<file path="src/rtl/muldiv_pkg.sv">
// Shared opcodes and state encoding for the multi-cycle MUL/DIV/REMU sequencer.
package muldiv_pkg;

  localparam logic [2:0] ALU_MUL  = 3'b010;
  localparam logic [2:0] ALU_DIV  = 3'b011;
  localparam logic [2:0] ALU_REMU = 3'b100;

  typedef enum logic [1:0] {
    IDLE     = 2'd0,
    MUL_ITER = 2'd1,
    DIV_ITER = 2'd2,
    DONE     = 2'd3
  } state_e;

  function automatic logic is_muldiv_op(input logic [2:0] op);
    return (op == ALU_MUL) || (op == ALU_DIV) || (op == ALU_REMU);
  endfunction

endpackage

</file>
<file path="src/rtl/muldiv_sequencer_div_step.sv">
// One restoring-division step: shift in the next dividend bit, subtract the divisor if it fits.
module div_step #(
  parameter int WIDTH = 32
) (
  input  logic [WIDTH-1:0] rem_in,
  input  logic             dividend_bit,
  input  logic [WIDTH-1:0] divisor,
  output logic [WIDTH-1:0] rem_out,
  output logic             q_bit
);

  logic [WIDTH:0] shifted;
  logic [WIDTH:0] diff;

  // rem_in < divisor (or divisor == 0 with rem_in < 2^(WIDTH-1)) always holds in use,
  // so the top bit of the (WIDTH+1)-bit difference is an exact borrow.
  assign shifted = {rem_in, dividend_bit};
  assign diff    = shifted - {1'b0, divisor};

  always_comb begin
    q_bit   = ~diff[WIDTH];
    rem_out = q_bit ? diff[WIDTH-1:0] : shifted[WIDTH-1:0];
  end

endmodule

</file>
<file path="src/rtl/muldiv_sequencer.sv">
// Multi-cycle MUL / DIV / REMU unit: one bit per cycle, stalls the pipe until done.
// Optional MULDIV_EARLY_OUT_EN: zero operands finish in one cycle with the same result.
module muldiv_sequencer
  import muldiv_pkg::*;
#(
  parameter int WIDTH = 32,
  parameter int CNT_W = $clog2(WIDTH) + 1
) (
  input  logic             clk,
  input  logic             rst,
  input  logic             start,
  input  logic [2:0]       alu_control,
  input  logic [WIDTH-1:0] operand_a,
  input  logic [WIDTH-1:0] operand_b,
  input  logic             kill,
  output logic             stall,
  output logic             busy,
  output logic             done,
  output logic [WIDTH-1:0] result
);

  state_e           state_q, state_d;
  logic [CNT_W-1:0] cnt_q, cnt_d;
  logic [WIDTH-1:0] acc_q, acc_d;      // MUL partial product / DIV partial remainder
  logic [WIDTH-1:0] opa_q, opa_d;      // multiplicand / dividend, becomes quotient
  logic [WIDTH-1:0] opb_q, opb_d;      // multiplier / divisor
  logic [2:0]       op_q, op_d;
  logic [WIDTH-1:0] result_q, result_d;

  logic             accept;
  logic [WIDTH-1:0] step_rem;
  logic             step_q;

  div_step #(.WIDTH(WIDTH)) u_div_step (
    .rem_in       (acc_q),
    .dividend_bit (opa_q[WIDTH-1]),
    .divisor      (opb_q),
    .rem_out      (step_rem),
    .q_bit        (step_q)
  );

  assign accept = (state_q == IDLE) && start && is_muldiv_op(alu_control) && !kill;

  always_comb begin
    state_d  = state_q;
    cnt_d    = cnt_q;
    acc_d    = acc_q;
    opa_d    = opa_q;
    opb_d    = opb_q;
    op_d     = op_q;
    result_d = result_q;
    stall    = 1'b0;

    case (state_q)
      IDLE: begin
        if (accept) begin
          stall   = 1'b1;
          op_d    = alu_control;
          opa_d   = operand_a;
          opb_d   = operand_b;
          acc_d   = '0;
          cnt_d   = CNT_W'(WIDTH);
          state_d = (alu_control == ALU_MUL) ? MUL_ITER : DIV_ITER;
`ifdef MULDIV_EARLY_OUT_EN
          if ((operand_a == '0) || (operand_b == '0)) begin
            state_d = DONE;
            cnt_d   = '0;
            if (alu_control == ALU_MUL)
              result_d = '0;
            else if (operand_b == '0)
              result_d = (alu_control == ALU_DIV) ? '1 : operand_a;
            else
              result_d = '0;
          end
`endif
        end
      end

      MUL_ITER: begin
        stall = 1'b1;
        if (kill) begin
          state_d = IDLE;
          cnt_d   = '0;
        end else begin
          acc_d = acc_q + (opb_q[0] ? opa_q : '0);
          opa_d = opa_q << 1;
          opb_d = opb_q >> 1;
          cnt_d = cnt_q - CNT_W'(1);
          if (cnt_q == CNT_W'(1)) begin
            state_d  = DONE;
            result_d = acc_d;
          end
        end
      end

      DIV_ITER: begin
        stall = 1'b1;
        if (kill) begin
          state_d = IDLE;
          cnt_d   = '0;
        end else begin
          acc_d = step_rem;
          opa_d = {opa_q[WIDTH-2:0], step_q};
          cnt_d = cnt_q - CNT_W'(1);
          if (cnt_q == CNT_W'(1)) begin
            state_d  = DONE;
            result_d = (op_q == ALU_REMU) ? step_rem : opa_d;
          end
        end
      end

      // kill and start are both ignored here; the op completes this cycle
      DONE: state_d = IDLE;

      default: state_d = IDLE;
    endcase
  end

  always_ff @(posedge clk) begin
    if (rst) begin
      state_q  <= IDLE;
      cnt_q    <= '0;
      acc_q    <= '0;
      opa_q    <= '0;
      opb_q    <= '0;
      op_q     <= '0;
      result_q <= '0;
    end else begin
      state_q  <= state_d;
      cnt_q    <= cnt_d;
      acc_q    <= acc_d;
      opa_q    <= opa_d;
      opb_q    <= opb_d;
      op_q     <= op_d;
      result_q <= result_d;
    end
  end

  assign busy   = (state_q != IDLE);
  assign done   = (state_q == DONE);
  assign result = result_q;

endmodule

</file>
<file path="config.mk">
export PLATFORM = ihp-sg13g2
export DESIGN_NAME = muldiv_sequencer
export DESIGN_NICKNAME = d
export VERILOG_FILES = /design/src/rtl/muldiv_pkg.sv /design/src/rtl/muldiv_sequencer_div_step.sv /design/src/rtl/muldiv_sequencer.sv
export SDC_FILE = /design/constraint.sdc
export NUM_CORES = 1
export LEC_CHECK = 0
export BUFFER_PORTS_ARGS = -buffer_cell sg13g2_buf_4
export CAP_MARGIN = 20
export CORE_ASPECT_RATIO = 2
export CORE_MARGIN = 25
export CORE_UTILIZATION = 40
export DETAILED_ROUTE_END_ITERATION = 8
export PLACE_DENSITY_LB_ADDON = 0.1
export SYNTH_ARGS = -nofsm -noshare
export SYNTH_HDL_FRONTEND = slang
export SYNTH_SLANG_ARGS = --single-unit
</file>
<file path="constraint.sdc">
create_clock -name clk -period 4.75 [get_ports clk]
set_input_delay 0.2375 -clock clk [delete_from_list [all_inputs] [get_ports clk]]
set_output_delay 0.2375 -clock clk [all_outputs]
set_load 0.1 [all_outputs]
</file>
==> metrics.yaml, run 1 <==
status: "complete, but fails checks"
violations: "fanout limit"
die_w_um: 212.1
drv_cap: 0
yosysMostFrequentCell: "o21ai_1"
synth_cell_type_count: 36
cp-end-kind: "flop"
path_cells: "buf_1 -> nand2b_1 -> a221oi_1 -> or4_1 -> a22oi_1 -> nand2_2 -> a221oi_1 -> nand3b_1 -> a221oi_1 -> nor4_2 -> a221oi_1 -> o21ai_1 -> nand4_1 -> buf_1 -> nor2_2 -> buf_1 -> nor2_1 -> xnor2_1 -> a221oi_1 -> a21o_1"
syn-cell-area_mm2: 0.02101
hold_path.class: "input port to flop"
cellLeakagePower_nw: 1779
p_seq_share_pct: 39.0
worstSetupStartpointType: "flop"
grt_pass1_wl_um: 86920
clkPwrFrac_pct: 46.4
ys_top_cells_by_area: "dfrbpq_1 (32%), o21ai_1 (9.5%), nor2_1 (7.4%)"
crit_fanout: 8
grt_overflow: 0
route.metal3.wl_um: 22630
period_share_pct: 80.22
vias: 12230
crit_type: "flop to flop"
fin_crit_ns: 3.810
clk_pin_slew_ns: 0.02
clock-sinks: 139
post-route-drc-count: 0
dp_hpwl_um: 46360
synth_cells: 1656
cp_data_required_time_ns: 4.93
place_ws_ns: 1.034
final.setup.tns_ns: 0
combinationalPowerShare_pct: 14.7
setup_viol: 0
diodes: 0
antenna_left: 0
ir_drop_v: 0.003062
cp_slowest_stage_delay_ns: 0.32
rows: 85
core_mm2: 0.05182
synthTopCellsByCount: "o21ai_1 (220), nor2_1 (214), nand2_1 (167), dfrbpq_1 (139), buf_1 (135)"
clock_latency_ns: 0.30
worst_slew_pin_slew_ns: 0.7050
finalHoldViolCount: 0
place.gp.congestion: 0.5079
drt_iter0_drc: 834
clockBufferDepth: 3
nWellTaps: 0
via_per_inst: 6.345
die_h_um: 374.1
switching_share_pct: 22.39
internal-power_mw: 3.412
fin_ws_ns: 0.9397
postCtsSetupBuffers: 0
yosys.area.top_type: "dfrbpq_1"
synth_area_per_cell_um2: 12.69
grt_pass1_vias: 11850
metal4_wirelength_um: 3926
die_area_mm2: 0.07933
worst_path_most_repeated_cell: "a221oi_1"
cts_root_buf: "buf_16"
grt_use_total_pct: 9.768
fmax_mhz: 262.4
fanout_violations: 1
rsz0062_at_grt: "false"
post_drt_wl_per_cell_um: 30.06
wl_um: 57920
port_buffers: 105
slew_headroom_pct: 71.89
final_max_slew_viol_count: 0
cts_tree: "built"
ios: 106
post_cts_resized: 0
yosysWarnings: 1
path_buf_inv: 3
ys_ff_latch: 139
grt_max_degree: 17
wl_metal2_um: 31330
finClkSkew_ns: 0.005204
area_growth_pct: 20.03
postCtsHoldBufs: 0
drive_above_1_share_pct: 8.614
start_util_pct: 40.54
layout.nets: 1989
synth-seq-area-share_pct: 32.41
h-tree-depth: 5
synth_flop_cell: "dfrbpq_1"
worst_path_dominant_cell_family: "simple AND/OR/NAND/NOR gates"
cp_slowest_cell: "buf_1"
cp.arrival_ns: 3.99
drt-pass1-iter-count: 6
power.density_mw_per_mm2: 174.4
switchingPower_uw: 984.8
synth_top_area_share_pct: 32.41
cts_made_buffers: 49
antenna_found_initial: 0
==> final timing paths <==
check,startpoint,end,slack [ns],depth (start not counted)
setup / recovery,acc_q[2],result[21],0.94,20
hold / removal,alu_control[2],op_q[1],0.12,2
setup reg to reg,acc_q[2],result[21],0.94,20
hold reg to reg,result[30],result[30],0.28,2
==> flip-flops by register name, indices dropped and copies added (netlist names) <==
register,count
state_q,2
opa_q,32
acc_q,32
op_q,3
result,32
opb_q,32
cnt_q,6
==> power groups by stage <==
stage | logic (mW) | registers (mW) | clock network (mW)
after detailed placement | 0.633 | 1.72 | 0
after global placement | 0.630 | 1.72 | 0
final | 0.645 | 1.71 | 2.04
after global routing | 0.707 | 1.72 | 2.11
after CTS | 0.637 | 1.71 | 2.06
after floorplan | 0.542 | 1.68 | 0
==> cell type report <==
class | count | area [um^2]
multi-input combinational | 1265 | 12130
tie | 139 | 1009
timing repair buffer | 252 | 2593
clock buffer | 49 | 2223
inverter | 72 | 391.9
sequential | 139 | 6809
clock inverter | 11 | 59.88
fill | 3235 | 26600
==> placed cells by master (no fill, tap or decap), types with 6 or more instances in the layout <==
cell type / n
and2_1: 20
or2_1: 9
nand3b_1: 7
nand2b_1: 49
nor4_1: 7
xor2_1: 36
a221oi_1: 76
a22oi_1: 38
a21oi_1: 109
nand2_1: 167
xnor2_1: 78
nor2_1: 214
tiehi: 139
nand3_1: 63
buf_4: 105
inv_1: 83
nor3_1: 56
buf_16: 49
a21o_1: 17
o21ai_1: 220
and3_1: 9
nand4_1: 6
buf_1: 146
dfrbpq_1: 139
nor2b_1: 62
==> cell families (layout without fill, tap and decap cells) <==
logic type | Yosys count | in the layout | share of synthesized area (%)
compound gates | 460 | 460 | 22.45
xor+xnor | 114 | 114 | 7.877
buf+inv | 251 | 384 | 9.812
flops | 139 | 139 | 32.41
mux | 2 | 2 | 0.1727
other cells | 1 | 139 | 0.03455
simple gates | 689 | 689 | 27.24
==> metrics by stage <==
step	cells	util, %	hold WS (ns)	area [um^2]	total power [mW]
final	1927	48.66	0.1199	25220	4.398
after global routing	1927	48.66	0.08376	25220	4.542
after CTS	1927	48.66	0.07834	25220	4.406
after detailed placement	1867	44.26	0.2841	22930	2.358
after global placement	1867	44.26	0.2851	22930	2.353
after floorplan	1794	-	0.2746	22010	2.219
==> per-layer routing <==
metal / up-vias / GRT usage (%) / share of wire (%)
Metal5: - / 0 / 0.050
Metal4: 4 / 0.8474 / 6.8
Metal2: 5650 / 26.41 / 54
Metal1: 6132 / - / -
Metal3: 440 / 13.36 / 39
Power figures use the tool's default switching activity.
==> run 2: changes to the inputs <==
Settings changed: ABC_AREA from default to 1.
Clock period 4.75 ns to 3.8 ns, I/O delays scaled along.
==> metrics.yaml, run 2 <==
status: "complete, but fails checks"
fmax_mhz: 275.0
reg2regPathDepth: 44
worstSetupStartpointType: "flop"
route.metal3.wl_um: 19480
drt-pass1-iter-count: 6
wl_um: 53510
worst_slew_pin_slew_ns: 0.4276
die_area_mm2: 0.07373
antenna_found_initial: 0
drive_above_1_share_pct: 15.46
reg2reg_from: "opa_q[31]"
yosys.area.top_type: "dfrbpq_1"
cellLeakagePower_nw: 1501
grt_use_total_pct: 9.652
fanout_violations: 1
whs_ns: 0.07989
yosysMostFrequentCell: "a21oi_1"
rows: 81
violations: "fanout limit"
worst_path_most_repeated_cell: "nand2_2"
synth_cells: 1585
min-delay-start: "rst"
setup_viol: 0
clock_latency_ns: 0.30
post_drt_wl_per_cell_um: 26.94
antenna_left: 0
grt_overflow: 0
ir_drop_v: 0.01363
final.setup.tns_ns: 0
placed_cells: 1877
die_w_um: 204.9
cp_slowest_cell: "dfrbpq_2"
power.density_mw_per_mm2: 359.5
layout.nets: 2048
postCtsHoldBufs: 0
synth_top_area_share_pct: 35.47
diodes: 0
finalHoldViolCount: 0
fin_crit_ns: 3.637
finalNonFillerCells: 1986
syn-cell-area_mm2: 0.01920
dp_hpwl_um: 43030
clk_pin_slew_ns: 0.02
grt_pass1_vias: 11300
port_buffers: 105
finClkSkew_ns: 0.008698
yosysWarnings: 1
cp_slowest_stage_delay_ns: 0.21
cts_root_buf: "buf_16"
final_common_cell: "a21oi_1"
slew_headroom_pct: 82.95
final_max_slew_viol_count: 0
crit_type: "flop to flop"
synth_cell_type_count: 35
cp.arrival_ns: 3.80
nWellTaps: 0
critPathLaunch: "opa_q[31]"
period_share_pct: 95.71
synth-seq-area-share_pct: 35.47
cp_data_required_time_ns: 3.96
drv_cap: 0
area_growth_pct: 30.66
clockBufferDepth: 3
wl_metal2_um: 30350
post-route-drc-count: 0
final_cell_mix: "a21oi_1 (312), buf_1 (183), nor2_1 (164)"
grt_max_degree: 17
metal4_wirelength_um: 3635
drt_iter0_drc: 890
grt_pass1_wl_um: 79600
rsz0062_at_grt: "true"
h-tree-depth: 5
synth_flop_cell: "dfrbpq_1"
synth_area_per_cell_um2: 12.11
ys_ff_latch: 139
core_mm2: 0.04718
cts_made_buffers: 49
synthTopCellsByCount: "a21oi_1 (327), nand2_1 (188), nor2_1 (169), nand3_1 (142), dfrbpq_1 (139)"
place.gp.congestion: 0.5157
p_total_mw: 9.017
clock-sinks: 139
whs_path_depth: 2
cp-end-kind: "flop"
die_h_um: 359.8
vias: 11910
via_per_inst: 5.995
start_util_pct: 40.69
ys_top_cells_by_area: "dfrbpq_1 (35%), a21oi_1 (15%), nand2_1 (7.1%)"
top_layer_used: "Metal5"
crit_fanout: 8
ios: 106
hold_path.class: "input port to flop"
cts_tree: "built"
## run 2: cell count changes in the layout (fill, tap and decap cells not counted), sizes merged, moves of 61 or more
cell,change
inv,+61
o21ai,-89
a221oi,-75
nand2,+75
a21oi,+219
nand3,+79
## run 2: final timing paths
check	end	slack (ns)
hold / removal	result[28]	0.08
setup / recovery	result[8]	0.16
setup reg to reg	result[8]	0.16
hold reg to reg	op_q[0]	0.30
## run 2: critical path: cells and delay by family (launching register included)
kind                   cells  cell delay, ns
AND/OR/NAND/NOR           39            2.88
buffers and inverters      3            0.25
flip-flops                 1            0.21
AO/OA/AOI/OAI              2            0.14
## run 2: cell type report
type / count / area [um^2]
clock inverters: 11 / 59.88
repair buffers: 306 / 3210
fillers: 2906 / 22090
inverters: 133 / 758.4
flip-flops and latches: 139 / 6822
clock buffers: 49 / 2223
tie cells: 139 / 1009
multi-input cells: 1209 / 11000
## run 2: per-layer routing
metal / track usage [%] / vias up
Metal5: 0 / -
Metal4: 0.4797 / 4
Metal3: 12.40 / 433
Metal2: 27.51 / 5379
Metal1: - / 6091
## run 2: cell families (layout without fill, tap and decap cells)
group	Yosys count	in the layout	synth area share (%)
AO/OA/AOI/OAI	493	493	23.77
XOR/XNOR	41	41	3.100
buffers and inverters	236	499	8.403
flip-flops	139	139	35.47
other	1	139	0.03781
AND/OR/NAND/NOR	675	675	29.22
## run 2: per-stage QoR
stage          utilization, %  area, um^2  setup slack, ns
6_report                53.17       25080           0.1630
5_1_grt                 53.17       25080          -0.1532
4_1_cts                 51.45       24270         0.005096
3_5_place_dp            46.61       21990          0.02822
3_3_place_gp            46.61       21990           0.1069
2_1_floorplan               -       20200           0.7079
## run 2: power by group
group	internal (mW)	switching, mW
Combinational	1.46	2.37
Clock	1.87	0.678
Sequential	2.40	0.229
## run 2: what timing repair did
item / in CTS / in global routing
gates resized for setup: 0 / 99
setup buffers: 0 / 49
endpoints found under the setup margin: 0 / 65
